`config.mk`:
```
export PLATFORM = ihp-sg13g2
export DESIGN_NAME = pipe_hazard_ctrl
export DESIGN_NICKNAME = d
export VERILOG_FILES = /design/src/rtl/pipe_ctrl_pkg.sv /design/src/rtl/load_use_detect.sv /design/src/rtl/pipe_hazard_ctrl.sv
export SDC_FILE = /design/constraint.sdc
export NUM_CORES = 1
export LEC_CHECK = 0
export BUFFER_PORTS_ARGS = -buffer_cell sg13g2_buf_1
export CAP_MARGIN = 20
export CORE_UTILIZATION = 43
export DETAILED_ROUTE_END_ITERATION = 10
export PLACE_DENSITY = 0.72
export SLEW_MARGIN = 20
export SYNTH_ARGS = -nofsm -noshare
export SYNTH_HDL_FRONTEND = slang
export SYNTH_SLANG_ARGS = --single-unit
```
`constraint.sdc`:
```
create_clock -name clock -period 1.25 [get_ports clock]
set_input_delay 0.125 -clock clock [delete_from_list [all_inputs] [get_ports clock]]
set_output_delay 0.125 -clock clock [all_outputs]
set_load 0.01 [all_outputs]
```
`src/rtl/pipe_ctrl_pkg.sv`:
```
// Shared types and default constants for the pipeline hazard sequencer.
package pipe_ctrl_pkg;

    // Sequencer state: normal flow, or frozen behind a multi-cycle memory access.
    typedef enum logic {
        RUN      = 1'b0,
        MEM_WAIT = 1'b1
    } state_t;

    localparam int DEF_REG_W       = 5;
    localparam int DEF_CNT_W       = 16;
    localparam int DEF_MEM_TIMEOUT = 255;

    // Index of the hardwired zero register; writes to it never create a dependency.
    localparam int REG_ZERO = 0;

endpackage

```
`src/rtl/load_use_detect.sv`:
```
// Combinational load-use comparator: flags an ID instruction that reads the
// destination of a load currently in EX.
module load_use_detect
    import pipe_ctrl_pkg::*;
#(
    parameter int REG_W = DEF_REG_W
) (
    input  logic [REG_W-1:0] id_rs,
    input  logic [REG_W-1:0] id_rt,
    input  logic [REG_W-1:0] ex_rd,
    input  logic             ex_mem_read,
    output logic             load_use
);

    localparam logic [REG_W-1:0] ZERO_IDX = REG_W'(REG_ZERO);

    // A load into register zero produces nothing to wait for, so it is ignored.
    always_comb begin
        load_use = ex_mem_read
                 & (ex_rd != ZERO_IDX)
                 & ((ex_rd == id_rs) | (ex_rd == id_rt));
    end

endmodule

```
`src/rtl/pipe_hazard_ctrl.sv`:
```
// Central sequencer for the IF/ID, ID/EX, EX/MEM, MEM/WB registers and the PC.
// Decides advance / hold / bubble each cycle, counts stalled cycles and
// reports memory accesses that wait too long.
module pipe_hazard_ctrl
    import pipe_ctrl_pkg::*;
#(
    parameter int REG_W       = DEF_REG_W,
    parameter int CNT_W       = DEF_CNT_W,
    parameter int MEM_TIMEOUT = DEF_MEM_TIMEOUT
) (
    input  logic             clock,
    input  logic             reset,
    input  logic [REG_W-1:0] id_rs,
    input  logic [REG_W-1:0] id_rt,
    input  logic [REG_W-1:0] ex_rd,
    input  logic             ex_mem_read,
    input  logic             ex_branch_taken,
    input  logic             mem_req,
    input  logic             mem_ack,
    output logic             pc_en,
    output logic             ifid_en,
    output logic             idex_en,
    output logic             exmem_en,
    output logic             memwb_en,
    output logic             ifid_flush,
    output logic             idex_flush,
    output logic             memwb_flush,
    output logic [CNT_W-1:0] stall_cycles,
    output logic             mem_timeout
);

    localparam int                WAIT_W    = $clog2(MEM_TIMEOUT + 1);
    localparam logic [WAIT_W-1:0] WAIT_MAX  = WAIT_W'(MEM_TIMEOUT);
    localparam logic [CNT_W-1:0]  STALL_MAX = '1;

    state_t            state;
    state_t            state_nxt;
    logic [WAIT_W-1:0] wait_cnt;
    logic [WAIT_W-1:0] wait_cnt_inc;
    logic              mem_stall;
    logic              load_use;

    // Raw (pre-reset-gating) control decisions.
    logic pc_en_c, ifid_en_c, idex_en_c, exmem_en_c, memwb_en_c;
    logic ifid_flush_c, idex_flush_c, memwb_flush_c;

    load_use_detect #(
        .REG_W (REG_W)
    ) u_load_use_detect (
        .id_rs       (id_rs),
        .id_rt       (id_rt),
        .ex_rd       (ex_rd),
        .ex_mem_read (ex_mem_read),
        .load_use    (load_use)
    );

    assign mem_stall = mem_req & ~mem_ack;

    // Priority mux: memory freeze beats branch flush beats load-use bubble.
    always_comb begin
        // NOTE: every output gets a default before the priority chain so no path leaves it unassigned (no latch).
        pc_en_c       = 1'b1;
        ifid_en_c     = 1'b1;
        idex_en_c     = 1'b1;
        exmem_en_c    = 1'b1;
        memwb_en_c    = 1'b1;
        ifid_flush_c  = 1'b0;
        idex_flush_c  = 1'b0;
        memwb_flush_c = 1'b0;
        if (mem_stall) begin
            // Front of the pipe holds (including any taken branch in EX);
            // WB receives a bubble while MEM is busy.
            pc_en_c       = 1'b0;
            ifid_en_c     = 1'b0;
            idex_en_c     = 1'b0;
            exmem_en_c    = 1'b0;
            memwb_flush_c = 1'b1;
        end else if (ex_branch_taken) begin
            // Squash the two wrong-path instructions; this also removes any
            // load-use dependent sitting in ID.
            ifid_flush_c  = 1'b1;
            idex_flush_c  = 1'b1;
        end else if (load_use) begin
            pc_en_c       = 1'b0;
            ifid_en_c     = 1'b0;
            idex_flush_c  = 1'b1;
        end
    end

    // Reset forces all enables and flushes low regardless of the clock.
    always_comb begin
        pc_en       = pc_en_c       & reset;
        ifid_en     = ifid_en_c     & reset;
        idex_en     = idex_en_c     & reset;
        exmem_en    = exmem_en_c    & reset;
        memwb_en    = memwb_en_c    & reset;
        ifid_flush  = ifid_flush_c  & reset;
        idex_flush  = idex_flush_c  & reset;
        memwb_flush = memwb_flush_c & reset;
    end

    // Next-state logic: enter MEM_WAIT on an un-acked access, leave on ack.
    always_comb begin
        state_nxt = state;
        case (state)
            RUN:      if (mem_stall) state_nxt = MEM_WAIT;
            MEM_WAIT: if (mem_ack)   state_nxt = RUN;
            default:                 state_nxt = RUN;
        endcase
    end

    // Saturating successor of the wait counter.
    always_comb begin
        wait_cnt_inc = (wait_cnt == WAIT_MAX) ? wait_cnt : wait_cnt + WAIT_W'(1);
    end

    // State register.
    always_ff @(posedge clock or negedge reset) begin
        // NOTE: sequential state uses non-blocking assignments so every flop samples pre-edge values.
        if (!reset) state <= RUN;
        else        state <= state_nxt;
    end

    // Wait counter and sticky timeout flag; the flag is report-only.
    always_ff @(posedge clock or negedge reset) begin
        if (!reset) begin
            wait_cnt    <= '0;
            mem_timeout <= 1'b0;
        end else if (state == RUN) begin
            if (state_nxt == MEM_WAIT) wait_cnt <= '0;
        end else begin
            wait_cnt <= wait_cnt_inc;
            if (!mem_ack && (wait_cnt_inc == WAIT_MAX)) mem_timeout <= 1'b1;
        end
    end

    // Saturating count of cycles in which the PC did not advance.
    always_ff @(posedge clock or negedge reset) begin
        if (!reset) begin
            stall_cycles <= '0;
        end else if (!pc_en && (stall_cycles != STALL_MAX)) begin
            stall_cycles <= stall_cycles + CNT_W'(1);
        end
    end

endmodule

```
## Word level (Yosys, flattened, before mapping)

Cells that the tools add are included.

| operators by class | value |
|---|---|
| $add $sub $neg | 2 |
| equality and inequality tests | 5 |
| multiplexer cells | 15 |
| bitwise logic cells | 11 |
| reduce and logical (&&, ||, !) cells | 7 |

Operator list:

| operator | count |
|---|---|
| $mux 8 | 3 |
| $add 16x1->16 const B | 1 |
| $eq 8x8->1 const B | 2 |
| $ne 16x16->1 const B | 1 |
| $mux 1 | 11 |
| $eq 5x5->1 | 2 |
| $add 8x1->8 const B | 1 |
| $and 1x1->1 | 8 |
| $reduce_bool 5->1 | 1 |
| $logic_and 1x1->1 | 2 |
| $logic_not 1->1 | 2 |
| $not 1->1 | 2 |
| $pmux 1 s2 | 1 |
| $reduce_and 2->1 | 1 |
| $reduce_bool 2->1 | 1 |
| $or 1x1->1 | 1 |

| storage, ports and cells | value |
|---|---|
| bits in registers | 26 |
| input bits | 21 |
| output and inout bits | 25 |
| logic and storage cells | 44 |

## Longest topological paths before layout

Gate-level depths: netlist (run 1).

| depth | value |
|---|---|
| depth in word-level cells | 9 |
| depth in mapped cells | 8 |

## By module

A second synthesis (run 1) with hierarchy kept.

| unflattened totals | value |
|---|---|
| cells, all modules | 156 |
| area total of the unflattened synthesis | 2,676.2 um^2 |

By module, submodules not included:

| module | instances | cells an instance | area each (um^2) | seq. area each (um^2) |
|---|---|---|---|---|
| pipe_hazard_ctrl | 1 | 139 | 2,447.6 | 1,273.7 |
| load_use_detect | 1 | 17 | 228.6 | 0.0 |

## Worst setup path after synthesis (run 1)

Ideal clock, no wire load.

| timing | value |
|---|---|
| path kind | flip-flop to flip-flop |
| start | reg stall_cycles[1] |
| end | reg stall_cycles[1] |
| library setup time | 0.127 ns |
| data arrival time | 1.230 ns |
| setup slack | -0.107 ns |
| cell stages (with the launch flop) | 8 |
| buffers on the path | 1 |
| cell sequence | dfrbpq_1 > and4_1 > and4_2 > and2_2 > nand4_1 > buf_4 > nand3_1 > xnor2_1 |

| on the way | value |
|---|---|
| cells in the longest elaborated chain, start to end | 2 |

Ends and longest elaborated chain:

| item | RTL line | source |
|---|---|---|
| start: declaration | pipe_hazard_ctrl.sv:28 | `output logic [CNT_W-1:0] stall_cycles,` |
| start signal: assignment | pipe_hazard_ctrl.sv:142 | `stall_cycles <= stall_cycles + CNT_W'(1);` |
| branches (longest 2 deep; another with $add 16x1->16) | -- |  |

Parallel ways; which one is timed is not known.
A chain may end at the register's enable or synchronous reset.

## Worst setup path in the final report (run 1)

| timing | value |
|---|---|
| start | reg stall_cycles[0] |
| end | reg stall_cycles[10] |

Same word-level chain as after synthesis.

==> results by group, run 1 <==
STA
  • Pins Over Slew Limit: 0
  • Final setup fails: 0
  • Final worst-path cycle share: 0.9746
  • RSZ-0062 raised after global routing: yes
  • Final Hold Fails: 0
  • Min Tclk post-route: approximately 1.2 ns
  • Max-fanout violation count: 0
  • Fmax: just over 0.8 GHz
  • Worst slew pin tran: roughly 0.2 ns
  • Rel. slew slack: 0.9185
  • Worst hold margin: between 0.07 and 0.08 ns
  • Setup ws final: 0.03175 ns
  • Setup Skew: ~0.0057 ns

Clock tree
  • Hold buffers post-CTS: 0
  • Skew-Pair Late Insertion Delay: around 0.19 ns
  • Clock H-tree levels: 2
  • Cts bufs inserted: 5
  • Clk root buf: buf_4
  • # clock sinks: 26
  • Reg clk slew, reported paths: approximately 0.05 ns
  • Max clock buf depth: 2
  • CTS tree: built

Placed design
  • Gpl congestion: 0.6229
  • Placed insts: approximately 190
  • Detail Placement HPWL: approximately 3900 um
  • Pre-CTS setup slack: -0.06110 ns
  • Port buffer count: 45

Setup path
  • R2R cell count: 7
  • Worst setup SP type: register
  • Reg-to-reg startpoint: stall_cycles[0]
  • Crit Reg-Reg Endpoint: stall_cycles[10]
  • Crit end category: register
  • Cell chain of the critical path: and4_1, and4_2, and2_2, nand4_1, buf_2, nand4_1, xnor2_1
  • Cell mode on critical path: nand4_1
  • Setup slack, reg-to-reg: roughly 0.032 ns
  • CP arrival: around 1.3 ns
  • WS Path Type: reg -> reg
  • Crit-path max FO: 7
  • Worst endpoint required time: between 1 and 1.5 ns
  • CP max stage cell: dfrbpq_2
  • Crit-path max cell delay: around 0.20 ns

Detailed routing
  • Starting DRT DRC Count: 33
  • Final WL: between 4000 and 5000 um
  • Wirelength per Cell: 23.09 um
  • DR DRC count: 0
  • Antenna Nets Post-Route: 0
  • DRT Pass-1 Iters: 4
  • Via count: 1182
  • Avg Vias per Cell: ~5.8

Yosys
  • Primary FF master, synth: dfrbpq_1
  • Synth Instances: 140
  • Mapped Area: 2464 sq um
  • #FFs+latches synth: 26
  • Sequential area share after synthesis: 0.5170
  • Synth warn: 1
  • Avg Cell Area, Syn: 17.60 sq um
  • Synth cell types: 27
  • Mapped Nets: between 150 and 200

Hold path
  • Hold Path Origin: mem_ack
  • Hold Path Sink: state
  • Hold Crit Class: in -> reg
  • Hold path cells: 2

Floorplan
  • Die height: about 110 um
  • Initial Utilization: 0.4552
  • I/O pin total: 46
  • Core area: 5412 sq um
  • Die area: 12250 sq um
  • Row count: 19
  • Tapcells: 0
  • Die X-Extent: around 110 um

Final layout
  • Fill cells: slightly above 300
  • Antenna Cells: 0
  • Register area: approximately 1300 sq um
  • Synth-to-Final Area Change: 20.47%
  • Layout cell share with drive strength beyond 1: 0.08333
  • Non-Filler Instances: about 200
  • # nets final: approximately 220
  • Multi-input logic area: about 1100 sq um

GRT
  • Total GRT Usage: 0.05592
  • First-pass GRT wire length: ~7700 um
  • Pin count of the biggest net entering global routing: 9
  • Vias in the first global route: between 1000 and 1500
  • Grt ovf: 0
  • Antenna violations before repair: 0

Power
  • Design Power: roughly 0.0020 W
  • Pwr per Cell Area: between 600 and 700 nW/um^2
  • Leakage: approximately 160 nW
  • Worst VDD drop: just under 5000 uV

Status
  • Status: finished clean

Job
  • Max-cap viol count: 0
==> metrics by stage <==
stage               instance area (sq um)  TNS [ns]    util
floorplan                            2471   -0.4433       -
global placement                     2850         0  0.5267
detailed placement                   2850   -0.5065  0.5267
CTS                                  2941  -0.01234  0.5434
global route                         2968  -0.06762  0.5484
finish                               2968         0  0.5484
==> worst max-delay path: cells and delay by family (launching register included) <==
kind / cells / cell delay [ns]
AND/OR/NAND/NOR: 5 / 0.63
flip-flops: 1 / 0.20
buffers and inverters: 1 / 0.14
XOR/XNOR: 1 / 0.10
==> how the worst max path moves through the flow <==
| stage | startpoint | cells past startpoint | slack (ns) | end |
|---|---|---|---|---|
| after floorplan | stall_cycles[2] | 7 | -0.04 | stall_cycles[1] |
| after global routing | stall_cycles[0] | 7 | -0.03 | stall_cycles[10] |
| after CTS | stall_cycles[0] | 7 | -0.006 | stall_cycles[0] |
| final | stall_cycles[0] | 7 | 0.03 | stall_cycles[10] |
| after global placement | ex_rd[3] | 8 | 0.03 | stall_cycles[1] |
| after detailed placement | ex_rd[0] | 8 | -0.06 | stall_cycles[3] |
==> timing repair <==
item | 4_1_cts | 5_1_grt
setup buffers | 0 | 3
setup endpoints to repair | 2 | 17
pin swaps | 0 | 3
gates resized for setup | 0 | 2
==> routing by layer <==
layer	up-vias	share of wire	GRT usage	wire length [um]
Metal3	25	0.45	0.08509	2136
Metal5	-	0	0	0
Metal4	0	0.021	0.004319	101
Metal1	626	-	-	-
Metal2	531	0.52	0.1421	2472
==> state kept, by name (all words and copies together) (netlist names) <==
| signal | flops |
|---|---|
| stall_cycles | 16 |
| wait_cnt | 8 |
| mem_timeout | 1 |
| state | 1 |
==> layout make-up <==
| cell class | count | area share |
|---|---|---|
| clock buffer | 6 | 0.02689 |
| sequential | 26 | 0.4315 |
| timing repair buffer | 62 | 0.1546 |
| multi-input combinational | 102 | 0.3722 |
| inverter | 6 | 0.01100 |
| clock inverter | 2 | 0.003667 |
==> report_power, final <==
group	switching, W	internal (W)
Sequential	0.0000658	0.00130
Clock	0.000172	0.000162
Combinational	0.000157	0.000145
Total	0.000395	0.00161
==> cell usage after synthesis, types with 4 or more instances <==
master    number  area [sq um]
and2_1         9         81.65
xnor2_1       13         188.7
o21ai_1        8         72.58
nor2_1        13         94.35
xor2_1        10         145.2
nand3_1        9         81.65
nor3_1         4         36.29
buf_1          4         29.03
nand4_1        8         87.09
dfrbpq_1      26          1274
inv_1          6         32.66
a21oi_1        4         36.29
==> layout by cell type (no fill, tap or decap), types with 3 or more instances in the layout <==
cell / Yosys / routed
and2_1: 9 / 9
xnor2_1: 13 / 13
nor3_1: 4 / 4
a21oi_1: 4 / 4
buf_4: 1 / 5
inv_1: 6 / 8
nand3_1: 9 / 9
buf_2: 1 / 5
xor2_1: 10 / 10
a21o_1: 3 / 3
o21ai_1: 8 / 8
nor2_1: 13 / 13
nor2b_1: 3 / 3
dfrbpq_1: 26 / 22
dfrbpq_2: 0 / 4
buf_1: 4 / 58
nand4_1: 8 / 8
==> logic make-up after synthesis <==
| group | Yosys count | synth area share |
|---|---|---|
| XOR/XNOR | 23 | 0.1355 |
| multiplexers | 1 | 0.007364 |
| AO/OA/AOI/OAI | 17 | 0.06845 |
| flip-flops | 26 | 0.5170 |
| buffers and inverters | 12 | 0.03461 |
| AND/OR/NAND/NOR | 61 | 0.2371 |
Note: power is estimated with default switching activity, not from simulation.
==> inputs of run 2 (changes only) <==
CORE_MARGIN = 24   (was not set)
REMOVE_ABC_BUFFERS = 1   (was not set)
==> run 2 against run 1 <==
Net effect:
- the flow now finishes with violations (negative setup slack)
- non-clock buffer count increased by 5
- die area grew 25%
- largest power group unchanged
- first-iteration DRC count shrank 6.1%
- sequential cell count unchanged
- via count up 0.76%
- power up 0.19%
- hold slack lost 0.0047 ns
==> results by group, run 2 (same netlist as run 1, synthesis figures left out) <==
Final layout
  • Largest register FFs: 16
  • Antenna Cells: 0
  • Finished Cell Area: between 3000 and 4000 sq um
  • Commonest non-fill, non-tap cell in the layout: buf_1
  • Layout cell share with drive strength beyond 1: 0.06731
  • Synth-to-Final Area Change: 22.46%
  • Reg with most FFs: stall_cycles
  • Largest registers: stall_cycles x16, wait_cnt x8
  • # nets final: around 230
  • Most frequent cells in the layout: buf_1, dfrbpq_1, nor2_1, xnor2_1, xor2_1

Clock tree
  • Clk root buf: buf_4
  • CTS tree: built
  • Reg clk slew, reported paths: approximately 0.05 ns
  • Cts bufs inserted: 5
  • Max clock buf depth: 2
  • Clock H-tree levels: 2
  • # clock sinks: 26
  • Hold buffers post-CTS: 0
  • Skew-Pair Late Insertion Delay: 0.19 ns

Detailed routing
  • Avg Vias per Cell: between 5 and 6
  • Starting DRT DRC Count: 31
  • Wirelength per Cell: around 25 um
  • Via count: ~1200
  • Antenna Nets Post-Route: 0
  • Final WL: between 5000 and 6000 um
  • DRT Pass-1 Iters: 4
  • DR DRC count: 0

Placed design
  • Placed instance area: 2908 sq um
  • Detail Placement HPWL: approximately 4200 um
  • Gpl congestion: about 0.53
  • Port buffer count: 45
  • Pre-CTS setup slack: -0.06526 ns

GRT
  • First-pass GRT wire length: 7848 um
  • Grt ovf: 0
  • Total GRT Usage: 0.04603
  • Antenna violations before repair: 0
  • Vias in the first global route: ~1200
  • Pin count of the biggest net entering global routing: 9

STA
  • Final worst-path cycle share: 1.005
  • Final setup fails: 5
  • Setup ws final: -0.006662 ns
  • Pins Over Slew Limit: 0
  • Rel. slew slack: 0.9037
  • Setup Skew: roughly 0.0024 ns
  • Worst hold margin: roughly 0.074 ns
  • Max-fanout violation count: 0
  • Final Hold Fails: 0
  • Worst slew pin tran: approximately 0.24 ns
  • Min Tclk post-route: roughly 1.3 ns
  • Fmax: slightly below 0.8 GHz
  • RSZ-0062 raised after global routing: yes

Setup path
  • Crit end category: register
  • Reg-to-reg startpoint: stall_cycles[1]
  • Crit-path max cell delay: 0.19 ns
  • Cell chain of the critical path: and4_1, and4_2, and2_2, nand4_1, buf_4, nand4_1, xnor2_1
  • R2R cell count: 7
  • Worst setup SP type: register
  • Worst endpoint required time: between 1 and 1.5 ns
  • CP max stage cell: dfrbpq_2
  • CP arrival: 1.31 ns
  • Setup slack, reg-to-reg: -0.007 ns
  • Crit Reg-Reg Endpoint: stall_cycles[3]
  • Cell mode on critical path: nand4_1
  • WS Path Type: reg -> reg
  • Crit-path max FO: 8

Job
  • Max-cap viol count: 0

Hold path
  • Hold Crit Class: in -> reg
  • Hold Path Sink: state
  • Hold Path Origin: mem_ack
  • Hold path cells: 2

Floorplan
  • Tapcells: 0
  • I/O pin total: between 40 and 50
  • Die area: roughly 15000 sq um
  • Core area: approximately 5400 sq um
  • Die height: between 100 and 150 um
  • Initial Utilization: 0.4552
  • Row count: 19
  • Die X-Extent: ~120 um

Status
  • Status: finished, violations left
  • Failing checks: negative setup slack

Power
  • Design Power: 0.002008 W
  • Worst VDD drop: roughly 6900 uV
  • Leakage: 163.0 nW
  • Pwr per Cell Area: around 670 nW/um^2
run 2: cell count changes in the layout (fill, tap and decap cells not counted):
cell	delta
buf_1	+5
buf_2	-4
dfrbpq_1	+2
buf_4	+2
dfrbpq_2	-2
buf_8	+1
run 2: per-layer routing:
metal,global-route usage,up-vias,wire length [um]
Metal1,-,637,-
Metal2,0.1317,530,3178
Metal3,0.06107,22,1851
Metal4,0,2,60
Metal5,0,-,5
run 2: repair_timing:
| action | 4_1_cts | 5_1_grt |
|---|---|---|
| setup buffers | 1 | 2 |
| gates resized for setup | 0 | 4 |
| setup endpoints to repair | 6 | 16 |
| pin swaps | 5 | 8 |
run 2: how the worst max path moves through the flow:
stage | startpoint | end | slack [ns]
finish | stall_cycles[1] | stall_cycles[3] | -0.007
global route | stall_cycles[1] | stall_cycles[10] | -0.1
floorplan | stall_cycles[1] | stall_cycles[1] | -0.28
detailed placement | ex_rd[0] | stall_cycles[3] | -0.07
global placement | ex_rd[0] | stall_cycles[3] | -0.0003
CTS | stall_cycles[2] | stall_cycles[3] | -0.003
run 2: cell type report:
class	instances	area (sq um)
repair buffers	67	518.9
clock buffers	5	72.58
inverters	6	32.66
fillers	302	2395
clock inverters	2	10.89
flip-flops and latches	26	1277
multi-input cells	102	1105
run 2: per-stage QoR:
step / std cells / util / setup TNS, ns
after global routing: 208 / 0.5575 / -1.014
final: 208 / 0.5575 / -0.02366
after global placement: 199 / 0.5374 / -0.0003297
after detailed placement: 199 / 0.5374 / -0.08659
after floorplan: 134 / - / -3.864
after CTS: 207 / 0.5541 / -0.002730
run 2: worst max-delay path, delay by kind of cell (launching register included):
family	cells	cell delay (ns)
AND/OR/NAND/NOR	5	0.67
flip-flops	1	0.19
buffers and inverters	1	0.15
XOR/XNOR	1	0.11
run 2: where the power goes:
| group | internal (W) | switching, W |
|---|---|---|
| logic | 0.000154 | 0.000169 |
| clock network | 0.000153 | 0.000178 |
| registers | 0.00130 | 0.0000575 |
| total | 0.00160 | 0.000404 |
